### src/rtl/spike_log_pkg.sv
// Shared defaults, event-word layout and helpers for the spike event logger.
package spike_log_pkg;

   // Default instance geometry
   localparam int unsigned TS_W_DEF  = 16;
   localparam int unsigned NCH_DEF   = 2;
   localparam int unsigned DEPTH_DEF = 8;

   // Event word layout: {mask, ts}, timestamp in the low bits
   localparam int unsigned TS_LSB    = 0;
   localparam int unsigned MASK_LSB  = TS_W_DEF;

   // An all-zero mask with an all-ones timestamp marks an epoch boundary
   localparam logic [NCH_DEF-1:0] WRAP_MASK = '0;

   // Width of the saturating overflow counter
   localparam int unsigned DROP_W    = 8;

   // Increment that sticks at the maximum value instead of rolling over
   function automatic logic [DROP_W-1:0] sat_inc(input logic [DROP_W-1:0] v);
      logic [DROP_W-1:0] r;
      if (&v) begin
         r = v;
      end else begin
         r = v + DROP_W'(1);
      end
      return r;
   endfunction

endpackage

### src/rtl/spike_event_logger_fifo.sv
// sync_fifo: show-ahead synchronous FIFO with synchronous flush.
// Head word is presented combinationally from storage; zero when empty.
module sync_fifo #(
   parameter int unsigned WIDTH = 18,
   parameter int unsigned DEPTH = 8
) (
   input  logic                   clk,
   input  logic                   rst_n,
   input  logic                   i_flush,
   input  logic                   i_push,
   input  logic [WIDTH-1:0]       i_data,
   input  logic                   i_pop,
   output logic                   o_valid,
   output logic                   o_full,
   output logic [WIDTH-1:0]       o_data,
   output logic [$clog2(DEPTH):0] o_count
);

   localparam int unsigned AW = $clog2(DEPTH);
   localparam logic [AW:0] FULL_CNT = (AW+1)'(DEPTH);

   // Pointer arithmetic relies on natural wrap, so depth must be 2^n
   if ((DEPTH < 2) || ((1 << AW) != DEPTH)) begin : g_bad_depth
      $error("sync_fifo: DEPTH must be a power of two and at least 2");
   end

   logic [WIDTH-1:0] r_mem [DEPTH];
   logic [AW-1:0]    r_wr_ptr;
   logic [AW-1:0]    r_rd_ptr;
   logic [AW:0]      r_count;

   logic w_empty;
   logic w_full;
   logic w_do_push;
   logic w_do_pop;

   // Handshake qualification: a pop frees a slot for a same-cycle push when full
   always_comb begin
      w_empty   = (r_count == '0);
      w_full    = (r_count == FULL_CNT);
      w_do_pop  = i_pop & ~w_empty & ~i_flush;
      w_do_push = i_push & (~w_full | w_do_pop) & ~i_flush;
   end

   // Storage write; left unreset since the head is masked while empty
   always_ff @(posedge clk) begin
      if (w_do_push) begin
         r_mem[r_wr_ptr] <= i_data;
      end
   end

   // Pointer and occupancy update; flush wins over any transfer
   always_ff @(posedge clk or negedge rst_n) begin
      if (!rst_n) begin
         r_wr_ptr <= '0;
         r_rd_ptr <= '0;
         r_count  <= '0;
      end else if (i_flush) begin
         r_wr_ptr <= '0;
         r_rd_ptr <= '0;
         r_count  <= '0;
      end else begin
         if (w_do_push) begin
            r_wr_ptr <= r_wr_ptr + AW'(1);
         end
         if (w_do_pop) begin
            r_rd_ptr <= r_rd_ptr + AW'(1);
         end
         if (w_do_push && !w_do_pop) begin
            r_count <= r_count + (AW+1)'(1);
         end else if (!w_do_push && w_do_pop) begin
            r_count <= r_count - (AW+1)'(1);
         end
      end
   end

   // Show-ahead outputs
   always_comb begin
      o_valid = ~w_empty;
      o_full  = w_full;
      o_count = r_count;
      o_data  = w_empty ? '0 : r_mem[r_rd_ptr];
   end

endmodule

### src/rtl/spike_event_logger.sv
// spike_event_logger: timestamps rising edges on NCH spike lines, emits
// end-of-epoch markers on counter wrap, and queues {mask, ts} words on a
// valid/ready stream. Overflowing events are counted, not stored.
module spike_event_logger
   import spike_log_pkg::*;
#(
   parameter int unsigned TS_W  = TS_W_DEF,
   parameter int unsigned DEPTH = DEPTH_DEF,
   parameter int unsigned NCH   = NCH_DEF
) (
   input  logic                   clk,
   input  logic                   rst_n,
   input  logic                   ena,
   input  logic                   clear,
   input  logic [NCH-1:0]         spike_in,
   output logic                   evt_valid,
   input  logic                   evt_ready,
   output logic [NCH+TS_W-1:0]    evt_data,
   output logic [$clog2(DEPTH):0] fifo_count,
   output logic [DROP_W-1:0]      drop_count
);

   localparam int unsigned EW           = NCH + TS_W;
   localparam int unsigned EVT_MASK_LSB = TS_LSB + TS_W;

   logic [NCH-1:0]    r_spike_prev;
   logic [TS_W-1:0]   r_ts;
   logic [DROP_W-1:0] r_drop;

   logic [NCH-1:0]    w_rise;
   logic              w_any_rise;
   logic              w_wrap;
   logic              w_log;
   logic              w_push;
   logic              w_pop;
   logic              w_full;
   logic              w_drop;
   logic [EW-1:0]     w_push_word;

   // Edge history follows the input every cycle so re-enabling cannot fake edges
   always_ff @(posedge clk or negedge rst_n) begin
      if (!rst_n) begin
         r_spike_prev <= '0;
      end else begin
         r_spike_prev <= spike_in;
      end
   end

   // Free-running timestamp, paused by ena, zeroed by clear
   always_ff @(posedge clk or negedge rst_n) begin
      if (!rst_n) begin
         r_ts <= '0;
      end else if (clear) begin
         r_ts <= '0;
      end else if (ena) begin
         r_ts <= r_ts + TS_W'(1);
      end
   end

   // Event mux: spike words take precedence; the wrap cycle alone yields a marker
   always_comb begin
      w_rise      = spike_in & ~r_spike_prev;
      w_any_rise  = |w_rise;
      w_wrap      = &r_ts;
      w_log       = ena & ~clear;
      w_push      = w_log & (w_any_rise | w_wrap);
      w_pop       = evt_valid & evt_ready;
      w_drop      = w_push & w_full & ~w_pop;
      w_push_word = '0;
      w_push_word[TS_LSB +: TS_W] = r_ts;
      w_push_word[EVT_MASK_LSB +: NCH] = w_any_rise ? w_rise : NCH'(WRAP_MASK);
   end

   // Saturating count of events lost to a full queue
   always_ff @(posedge clk or negedge rst_n) begin
      if (!rst_n) begin
         r_drop <= '0;
      end else if (clear) begin
         r_drop <= '0;
      end else if (w_drop) begin
         r_drop <= sat_inc(r_drop);
      end
   end

   sync_fifo #(
      .WIDTH (EW),
      .DEPTH (DEPTH)
   ) u_fifo (
      .clk     (clk),
      .rst_n   (rst_n),
      .i_flush (clear),
      .i_push  (w_push),
      .i_data  (w_push_word),
      .i_pop   (evt_ready),
      .o_valid (evt_valid),
      .o_full  (w_full),
      .o_data  (evt_data),
      .o_count (fifo_count)
   );

   // Drive the drop counter output
   always_comb begin
      drop_count = r_drop;
   end

endmodule

### config.mk
export PLATFORM = asap7
export DESIGN_NAME = spike_event_logger
export DESIGN_NICKNAME = d
export VERILOG_FILES = /design/src/rtl/spike_log_pkg.sv /design/src/rtl/spike_event_logger_fifo.sv /design/src/rtl/spike_event_logger.sv
export SDC_FILE = /design/constraint.sdc
export NUM_CORES = 1
export LEC_CHECK = 0
export BUFFER_PORTS_ARGS = -buffer_cell BUFx4_ASAP7_75t_R
export CAP_MARGIN = 20
export CELL_PAD_IN_SITES_DETAIL_PLACEMENT = 1
export CELL_PAD_IN_SITES_GLOBAL_PLACEMENT = 1
export CORE_UTILIZATION = 35
export CORNER = BC
export DETAILED_ROUTE_END_ITERATION = 16
export GPL_TIMING_DRIVEN = 0
export PLACE_DENSITY_LB_ADDON = 0.1
export SETUP_SLACK_MARGIN = 5.0
export SYNTH_ARGS = -nofsm -noshare
export SYNTH_HDL_FRONTEND = slang
export SYNTH_SLANG_ARGS = --single-unit
### constraint.sdc
# times in ps, capacitances in fF
create_clock -name clk -period 650 [get_ports clk]
set_clock_uncertainty 10 [all_clocks]
set_input_delay 65 -clock clk [delete_from_list [all_inputs] [get_ports clk]]
set_output_delay 65 -clock clk [all_outputs]
set_load 1 [all_outputs]
==> impl_results.md, run 1 <==
* Seq/Total Area, Yosys at 42.6%
* Largest net degree at the start of global routing at 37
* WL M2 at 1450 um
* Power Density at 8510 nW/um2
* Max Cap Viol at 0
* Crit path launch type: register
* RSZ-0062 raised after global routing: no
* Max Root-Sink Buffers at 2
* First DRT Iteration DRCs at 176
* Post-route setup TNS at 0 ps
* Congestion Overflow GR at 0
* Sink Count at 180
* Post-route minimum period at 360 ps
* Worst slew pin tran at 85.8 ps
* P&R area growth vs syn at 11.3%
* Via count at 8,851
* Top Layer Used: M5
* Design area at 146 um2
* Post-synthesis adder-cell area fraction at 0.156%
* Syn_area_per_cell at 0.130 um2
* Kind of end point of the critical path: output pin
* Max Clk Rate at 2780 MHz
* Flop pwr share at 37.7%
* Setup CP Type: reg2out
* Dpl cell area at 140 um2
* FP Rows at 71
* Number of gates resized after cts at 0
* Number of synthesized register bits at 180
* Critical Path AT at 285 ps
* Sw Pwr at 0.000381 W
* Final setup vio count at 0
* Peak supply drop at 0.00228 V
* Simple-gate share of the synthesized area at 26.4%
* Die area at 455 um2
* Initial Util at 35.4%
* Port bufs at 36
* Clock Root Buffer: BUFx4
* Total track usage at 8.55%
* Clock latency on the worst-skew pair at 66 ps
* Gpl congestion at 0.543
* LEAKAGE at 101 nW
* Largest family of logic cells by synthesized area: simple AND/OR/NAND/NOR gates
* Period utilization at 55.3%
* I/O pins at 38
* Worst hold path type: in2reg
* Detail Route M4 WL at 114 um
* Max Slew Vio Count at 0
* H-tree depth at 4
* Number of library cell types mapped by synthesis at 36
* Crit path max-delay cell type: DFFASRHQNx1
* Most frequent cells in the layout: NAND2x1, DFFHQNx1, INVx1
* Wire length per cell at 2.54 um
* CTS tree: done
* Comb pwr share at 32.6%
* Vias in the first global route at 8,206
* Die height at 21.3 um
* Int Pwr at 0.000858 W
* # fillers at 2,240
* Most common cell after layout, fill and taps aside: NAND2x1
* Compound-gate portion of the synthesized area at 20.8%
* Final Total Pwr at 0.00124 W
* Slew headroom at 73.2%
* WL M3 at 1570 um
* Number of nets in the layout at 1,103
* Status: finished, final reports clean
* Hpwl dp at 2350 um
* Required @ worst endpoint at 575 ps
* Setup slack, reg-to-reg at 332 ps
* Clock power frac at 29.7%
* Switching Fraction at 30.8%
* Cts bufs inserted at 17
* Xor/xnor share of the synthesized area at 0.982%
* DR pass1 iterations at 3
* CP cell instances: AND4x1 -> INVx1 -> BUFx2 -> AND3x1 -> BUFx4
* Synth warnings at 1
* First-pass GRT wire length at 4770 um
* Mapped Area at 131 um2
* Core Region at 370 um2
* Vias/cell at 7.08
* Layout cell share with drive strength beyond 1 at 35.7%
* Placed cells at 1,215
* Die Wd at 21.3 um
* Non-filler cells, final at 1,250
* Cells after synthesis at 1,002
* Count of final hold-check violations at 0
* Worst path max stage delay at 64 ps
* # diodes at 0
* Worst-path maximum fanout at 10
* Antenna-violating nets left at 0
* Total Wirelength at 3170 um
* Reg clk slew, reported paths at 13 ps
* DR DRC count at 0
[flip-flops by register name (all words and copies together) (netlist names)]
register and count:
r_ts 16, u_fifo.o_count 4, u_fifo.r_mem 144, r_spike_prev 2, drop_count 8, u_fifo.r_wr_ptr 3, u_fifo.r_rd_ptr 3
[power by group through the flow]
stage	logic, W	clock network, W	registers, W
2_1_floorplan	0.000291	0	0.000478
3_3_place_gp	0.000406	0	0.000480
3_5_place_dp	0.000406	0	0.000480
4_1_cts	0.000407	0.000373	0.000468
5_1_grt	0.000423	0.000384	0.000469
6_report	0.000404	0.000368	0.000467
[worst max-delay path, delay by kind of cell, from the launching register on]
family	cells	cell delay, ps
AND/OR/NAND/NOR	2	61
flip-flops	1	64
buffers and inverters	3	89
[metrics by stage]
stage	util [%]	hold slack (ps)	setup WS [ps]
after global routing	39.4	1.72	281
after global placement	37.9	26.2	334
after detailed placement	37.9	26.5	335
after CTS	39.4	2.69	291
after floorplan	-	25.5	355
final	39.4	5.85	290
[worst paths after layout]
path	depth (start not counted)	end	start
setup / recovery	5	evt_data[15]	u_fifo.o_count[0]$_DFFE_PN0P_
hold / removal	2	r_spike_prev[0]$_DFF_PN0_	spike_in[0]
setup reg to reg	11	u_fifo.o_count[2]$_DFFE_PN0P_	r_ts[4]$_DFFE_PN0P_
hold reg to reg	1	u_fifo.r_mem[6][7]$_DFFE_PP_	u_fifo.r_mem[6][7]$_DFFE_PP_
max in group asynchronous	2	r_ts[11]$_DFFE_PN0P_	rst_n
min in group asynchronous	2	u_fifo.o_count[0]$_DFFE_PN0P_	rst_n
[per-layer routing]
layer / vias up / global-route usage, %
M1: 3477 / -
M2: 5115 / 20.5
M3: 223 / 17.7
M4: 36 / 1.83
M5: 0 / 1.34
M6: 0 / 0
M7: - / 0
[Yosys cell counts]
cell type | n | area (um2)
AO21x1 | 20 | 1.75
INVx1 | 98 | 4.29
BUFx4f | 5 | 0.583
AOI21x1 | 59 | 6.88
AOI221x1 | 1 | 0.204
NAND2x2 | 1 | 0.146
BUFx6f | 15 | 2.19
NOR2x1 | 10 | 0.875
DFFASRHQNx1 | 36 | 13.6
TIEHIx1 | 1 | 0.0437
OR4x2 | 3 | 0.350
OAI21x1 | 4 | 0.467
AO221x1 | 2 | 0.292
AND2x2 | 62 | 5.42
AO32x1 | 1 | 0.117
OR5x1 | 4 | 0.467
NAND2x1 | 166 | 14.5
OR4x1 | 7 | 0.714
NOR3x1 | 1 | 0.160
OA211x2 | 74 | 8.63
AND3x1 | 55 | 4.81
AND5x1 | 2 | 0.233
NAND3x1 | 1 | 0.160
BUFx3 | 11 | 0.962
BUFx2 | 52 | 3.79
XOR2x2 | 2 | 0.321
OR2x2 | 13 | 1.14
AND4x1 | 7 | 0.714
XNOR2x2 | 6 | 0.962
OA21x2 | 80 | 8.16
DFFHQNx1 | 144 | 42.0
FAx1 | 1 | 0.204
OR3x1 | 53 | 4.64
AOI211x1 | 3 | 0.525
AND3x4 | 1 | 0.204
OAI22x1 | 1 | 0.146
[area by class of cell]
cell class              instances  area (um2)  area share, %
multi-input cells             640        63.2           43.4
flip-flops and latches        180        55.6           38.2
plain buffers                  83        7.52           5.17
clock buffers                  23        4.43           3.05
inverters                      98        4.29           2.95
well taps                     142        4.14           2.85
repair buffers                 39        3.89           2.67
tie cells                      36        1.57           1.08
clock inverters                 9       0.831          0.571
[logic make-up after synthesis]
kind of cell	Yosys count
other	1
buffers and inverters	181
flip-flops	180
adder cells (fa/ha/maj)	1
AND/OR/NAND/NOR	386
XOR/XNOR	8
AO/OA/AOI/OAI	245
[what timing repair did]
item / 4_1_cts / 5_1_grt
setup buffers: 0 / 0
endpoints found under the hold margin: 10 / 0
endpoints found under the setup margin: 0 / 0
hold buffers: 3 / 0
No activity file was read; power rests on OpenSTA's default activity.
==> inputs of run 2 (changes only) <==
- clock period: 650 -> 360 ps (I/O delays scaled with it)
==> run 2 against run 1 <==
  * Count of clock-buffer cells in the layout did not move
  * Total power rose by 81%
  * Critical endpoint unchanged
  * Global-route usage barely moved
  * Highest routed layer unchanged
  * Routed wire length rose by 0.32%
  * Sequential cell count did not move
==> impl_results.md, run 2 (synthesized netlist as in run 1, its figures left out) <==
* Worst R2R Path Depth at 11 (unchanged)
* Vias/cell at 7.08 (about the same)
* Max Slew Vio Count at 0 (unchanged)
* Max Cap Viol at 0 (unchanged)
* # diodes at 0 (unchanged)
* Die area at 455 um2 (unchanged)
* Kind of end point of the critical path: output pin
* Number of nets in the layout at 1,114 (+1.0%)
* Register area at 55.6 um2 (unchanged)
* Die Wd at 21.3 um (unchanged)
* Cts bufs inserted at 17 (unchanged)
* Congestion Overflow GR at 0 (unchanged)
* Clock Root Buffer: BUFx4
* Port bufs at 36 (unchanged)
* Hold Path Sink: r_ts[15]$_DFFE_PN0P_
* Area of the multi-input gates at 63.2 um2 (unchanged)
* DR pass1 iterations at 4 (+1)
* Period utilization at 91.4%
* Clock latency on the worst-skew pair at 66 ps (about the same)
* Peak supply drop at 0.00412 V (+80%)
* Number of gates resized after cts at 0 (unchanged)
* RSZ-0062 raised after global routing: no
* Gpl congestion at 0.543 (unchanged)
* Status: finished, final reports clean
* Max Clk Rate at 3040 MHz
* Post-route minimum period at 329 ps
* WL M2 at 1430 um (-0.83%)
* H-tree depth at 4 (unchanged)
* Via count at 8,925 (+0.84%)
* First-pass GRT wire length at 4780 um (+0.38%)
* Reg clk slew, reported paths at 15 ps (about the same)
* Util after Layout at 39.6% (+0.22 points)
* Total Wirelength at 3180 um (+0.32%)
* Required @ worst endpoint at 314 ps (-261 ps)
* Vias in the first global route at 8,258 (+0.63%)
* P&R area growth vs syn at 12.0%
* Die height at 21.3 um (unchanged)
* Worst hold path type: in2reg
* Largest net degree at the start of global routing at 37 (unchanged)
* DR DRC count at 0 (unchanged)
* Hold path start: clear
* I/O pins at 38 (unchanged)
* Antenna-violating nets left at 0 (unchanged)
* Crit path launch type: register
* Core Region at 370 um2 (unchanged)
* Register with the most flip-flops: u_fifo.r_mem
* Sink Count at 180 (unchanged)
* Detail Route M4 WL at 129 um (+13%)
* Count of final hold-check violations at 0 (unchanged)
* Total track usage at 8.57% (+0.026 points)
* Initial Util at 35.4% (unchanged)
* Worst-path maximum fanout at 10 (unchanged)
* First DRT Iteration DRCs at 186 (+5.7%)
* LEAKAGE at 102 nW (+0.47%)
* Hpwl dp at 2350 um (unchanged)
* WL M3 at 1580 um (+0.38%)
* Post-route setup TNS at 0 ps (unchanged)
* Critical Path AT at 283 ps (-2 ps)
* Most common cell after layout, fill and taps aside: NAND2x1
* Setup slack, reg-to-reg at 44 ps (-289 ps)
* Hold depth at 4 (+2)
* Max Root-Sink Buffers at 2 (unchanged)
* Max reg flops at 144 (unchanged)
* Final setup vio count at 0 (unchanged)
* Most frequent cells in the layout: NAND2x1, DFFHQNx1, INVx1
* Worst flop-to-flop path startpoint: r_ts[4]$_DFFE_PN0P_
* Setup CP Type: reg2out
* Wire length per cell at 2.52 um (-0.56%)
* # fillers at 2,246 (+0.27%)
* Worst slew pin tran at 132 ps (+46.3 ps)
* Slew headroom at 58.7% (-14 points)
* FP Rows at 71 (unchanged)
* Worst r2r dst: u_fifo.o_count[2]$_DFFE_PN0P_
* Layout cell share with drive strength beyond 1 at 36.4% (+0.63 points)
* Power Density at 15,300 nW/um2 (+80%)
* CTS tree: done
[run 2: cell types whose count changed in the layout (fill, tap and decap cells not counted), sizes merged]
cell / previous run / this run
BUF: 145 / 156
[run 2: repair_timing]
action	4_1_cts	5_1_grt
hold buffers	14	0
setup buffers	0	0
endpoints found under the hold margin	46	0
[run 2: routing by layer]
metal  GRT usage [%]  vias to the layer above  share of wire [%]
M1                 -                     3499                  -
M2              20.5                     5122                 45
M3              17.8                      271                 50
M4              1.83                       33                4.1
M5              1.34                        0                1.1
M6                 0                        0                  0
M7                 0                        -                  0
[run 2: report_power, final]
| group | switching, W | internal, W |
|---|---|---|
| combinational | 0.000337 | 0.000395 |
| sequential | 0.0000447 | 0.000799 |
| clock | 0.000307 | 0.000357 |
| total | 0.000689 | 0.00155 |
[run 2: worst max-delay path by stage]
| stage | start | to | slack [ps] | cells after the start |
|---|---|---|---|---|
| floorplan | r_ts[4]$_DFFE_PN0P_ | u_fifo.o_count[2]$_DFFE_PN0P_ | 65 | 11 |
| global placement | r_ts[4]$_DFFE_PN0P_ | u_fifo.r_mem[2][0]$_DFFE_PP_ | 44 | 9 |
| detailed placement | r_ts[4]$_DFFE_PN0P_ | u_fifo.r_mem[2][1]$_DFFE_PP_ | 45 | 9 |
| CTS | u_fifo.o_count[0]$_DFFE_PN0P_ | evt_data[15] | 30 | 5 |
| global route | u_fifo.o_count[0]$_DFFE_PN0P_ | evt_data[15] | 20 | 5 |
| finish | u_fifo.o_count[0]$_DFFE_PN0P_ | evt_data[15] | 31 | 5 |
[run 2: final cells by class]
cell class | instances | share of cell area (%)
multi-input cells | 640 | 43.2
flip-flops and latches | 180 | 38.0
plain buffers | 83 | 5.14
repair buffers | 50 | 3.21
clock buffers | 23 | 3.03
inverters | 98 | 2.93
well taps | 142 | 2.83
tie cells | 36 | 1.08
clock inverters | 9 | 0.568
[run 2: through the flow]
| step | total power [W] | hold slack [ps] | setup slack (ps) | cell area [um2] | cells |
|---|---|---|---|---|---|
| 5_1_grt | 0.00231 | 4.18 | 20.0 | 146 | 1261 |
| 3_3_place_gp | 0.00160 | 26.2 | 43.7 | 140 | 1215 |
| 6_report | 0.00224 | 5.49 | 31.0 | 146 | 1261 |
| 3_5_place_dp | 0.00160 | 26.5 | 44.7 | 140 | 1215 |
| 4_1_cts | 0.00226 | 1.33 | 29.8 | 146 | 1261 |
| 2_1_floorplan | 0.00139 | 9.10 | 65.2 | 132 | 1037 |
[run 2: worst max-delay path, stage by stage, from the launching register on]
cell	delay (ps)
DFFASRHQNx1	64
AND4x1	41
INVx1	34
BUFx2	34
AND3x1	19
BUFx4	20
==> inputs of run 3 (changes only) <==
- CORE_ASPECT_RATIO: not set -> 0.5
==> run 3 against run 2 <==
  * Count of clock-buffer cells in the layout fell by 2
  * Cell count shrank 1.4%
  * Cell area grew 1.2%
  * Register-to-register slack lost 2 ps
  * First-iteration DRC count grew 2.7%
  * Routed wire length rose by 3.1%
  * Combinational power about the same
  * Die area grew 1.0%
  * Worst hold slack got worse by 3.4 ps
  * Highest routed layer unchanged
  * Critical path depth unchanged
==> impl_results.md, run 3 (synthesized netlist as in run 1, its figures left out) <==
* Port bufs at 36 (unchanged)
* FP Rows at 50 (-30%)
* Max Slew Vio Count at 0 (unchanged)
* Layout cell share with drive strength beyond 1 at 36.3% (-0.11 points)
* Clock Root Buffer: BUFx8
* Clock latency on the worst-skew pair at 63 ps (-3 ps)
* Switching Fraction at 30.0% (-0.77 points)
* RSZ-0062 raised after global routing: no
* Required @ worst endpoint at 314 ps (about the same)
* Wire length per cell at 2.64 um (+4.6%)
* Vias in the first global route at 8,529 (+3.3%)
* DP Worst Slack at 46.9 ps (+2.19 ps)
* Cts bufs inserted at 17 (unchanged)
* Post-route minimum period at 324 ps (-4.94 ps)
* Flop pwr share at 34.3% (-3.4 points)
* Total track usage at 8.72% (+0.15 points)
* Gpl congestion at 0.565 (+4.0%)
* Setup CP Type: reg2out
* Sw Pwr at 0.000740 W (+7.5%)
* DR pass1 iterations at 4 (unchanged)
* Max Cap Viol at 0 (unchanged)
* CTS tree: done
* Max Clk Rate at 3090 MHz (+1.5%)
* Max Root-Sink Buffers at 2 (unchanged)
* Core Region at 368 um2 (-0.38%)
* Util after Layout at 40.2% (+0.64 points)
* Placed cells at 1,199 (-1.3%)
* Number of gates resized after cts at 0 (unchanged)
* First-pass GRT wire length at 4900 um (+2.4%)
* Crit path max-delay cell type: DFFASRHQNx1
* Slew headroom at 60.0% (+1.3 points)
* Total Wirelength at 3280 um (+3.1%)
* Register with the most flip-flops: u_fifo.r_mem
* First DRT Iteration DRCs at 191 (+2.7%)
* Worst-path maximum fanout at 10 (unchanged)
* Largest net degree at the start of global routing at 37 (unchanged)
* Peak supply drop at 0.00592 V (+44%)
* Non-filler cells, final at 1,243 (-1.4%)
* Vias/cell at 7.47 (+5.6%)
* Worst path max stage delay at 63 ps (about the same)
* Most frequent cells in the layout: NAND2x1, DFFHQNx1, INVx1
* Reg clk slew, reported paths at 15 ps (about the same)
* Die height at 15.7 um (-27%)
* Antenna-violating nets left at 0 (unchanged)
* Status: finished, final reports clean
* Congestion Overflow GR at 0 (unchanged)
* Kind of end point of the critical path: output pin
* Initial Util at 35.5% (+0.14 points)
* # diodes at 0 (unchanged)
* CP cell instances: AND4x1 -> INVx1 -> BUFx2 -> AND3x1 -> BUFx4
* Post-route setup TNS at 0 ps (unchanged)
* Die Wd at 29.3 um (+38%)
* Final WS setup at 36.0 ps (+4.94 ps)
* Critical Path AT at 278 ps (-5 ps)
* Worst slew pin tran at 128 ps (-4.05 ps)
* Most common cell after layout, fill and taps aside: NAND2x1
* Count of final hold-check violations at 0 (unchanged)
* Final setup vio count at 0 (unchanged)
* Comb pwr share at 29.7% (-3.0 points)
* P&R area growth vs syn at 13.3%
* Max reg flops at 144 (unchanged)
* Sink Count at 180 (unchanged)
* Worst hold path type: in2reg
* I/O pins at 38 (unchanged)
* Power Density at 16,700 nW/um2 (+8.9%)
* Period utilization at 90.0% (-1.4 points)
* Clock power frac at 36.0% (+6.3 points)
* Hpwl dp at 2460 um (+4.5%)
* H-tree depth at 4 (unchanged)
* Crit path launch type: register
* Via count at 9,289 (+4.1%)
* Die area at 459 um2 (+1.0%)
* Int Pwr at 0.00173 W (+11%)
* DR DRC count at 0 (unchanged)
* LEAKAGE at 104 nW (+2.4%)
* Number of nets in the layout at 1,112 (-0.18%)
==> run 3: cell types whose count changed in the layout (fill, tap and decap cells not counted), moves of 2 or more <==
| cell | previous run | this run |
|---|---|---|
| BUFx16f | 0 | 16 |
| BUFx24 | 0 | 2 |
| BUFx10 | 16 | 0 |
| BUFx2 | 67 | 64 |
| BUFx8 | 3 | 1 |
| BUFx4f | 5 | 7 |
| BUFx12 | 2 | 0 |
| INVx6 | 0 | 2 |
==> run 3: power by group through the flow <==
| stage | Combinational [W] | Sequential, W | Clock (W) |
|---|---|---|---|
| after global routing | 0.000763 | 0.000849 | 0.000924 |
| final | 0.000733 | 0.000846 | 0.000889 |
| after CTS | 0.000736 | 0.000847 | 0.000899 |
| after global placement | 0.000728 | 0.000868 | 0 |
| after floorplan | 0.000525 | 0.000863 | 0 |
| after detailed placement | 0.000732 | 0.000868 | 0 |
==> run 3: final timing paths <==
path | start | end | slack, ps | cells past startpoint
min | spike_in[0] | r_spike_prev[0]$_DFF_PN0_ | 2 | 4
max reg2reg | r_ts[4]$_DFFE_PN0P_ | u_fifo.r_mem[7][12]$_DFFE_PP_ | 41 | 9
min in group asynchronous | rst_n | u_fifo.r_wr_ptr[0]$_DFFE_PN0P_ | 10 | 3
min reg2reg | u_fifo.r_mem[4][4]$_DFFE_PP_ | u_fifo.r_mem[4][4]$_DFFE_PP_ | 27 | 1
max in group asynchronous | rst_n | r_ts[11]$_DFFE_PN0P_ | 295 | 3
max | u_fifo.o_count[0]$_DFFE_PN0P_ | evt_data[15] | 36 | 5
==> run 3: worst max-delay path: cells and delay by family, from the launching register on <==
family | cells | cell delay (ps)
buffers and inverters | 3 | 85
DFF | 1 | 63
and+or+nand+nor | 2 | 61
==> run 3: per-stage QoR <==
stage	hold WS (ps)	area (um2)	total power, W
final	2.12	148	0.00247
after detailed placement	26.5	140	0.00160
after floorplan	9.10	132	0.00139
after global routing	0.458	148	0.00254
after global placement	26.1	140	0.00160
after CTS	2.04	148	0.00248
==> run 3: per-layer routing <==
layer	track usage [%]	vias up	wire, um
M2	23.1	5335	1580
M4	2.16	52	205
M6	0	0	0
M5	1.63	0	55
M3	15.7	406	1440
M1	-	3496	-
M7	0	-	0
==> run 3: cell type report <==
cell class | instances | area, um2
inverters | 98 | 4.29
well taps | 126 | 3.67
plain buffers | 83 | 7.52
tie cells | 36 | 1.57
flip-flops and latches | 180 | 55.6
multi-input cells | 640 | 63.2
repair buffers | 48 | 4.55
clock buffers | 21 | 6.42
clock inverters | 11 | 1.27
fillers | 2194 | 220
==> run 3: what timing repair did <==
action / 4_1_cts / 5_1_grt
setup endpoints to repair: 0 / 0
hold buffers: 12 / 0
endpoints found under the hold margin: 43 / 0
setup buffers: 0 / 0
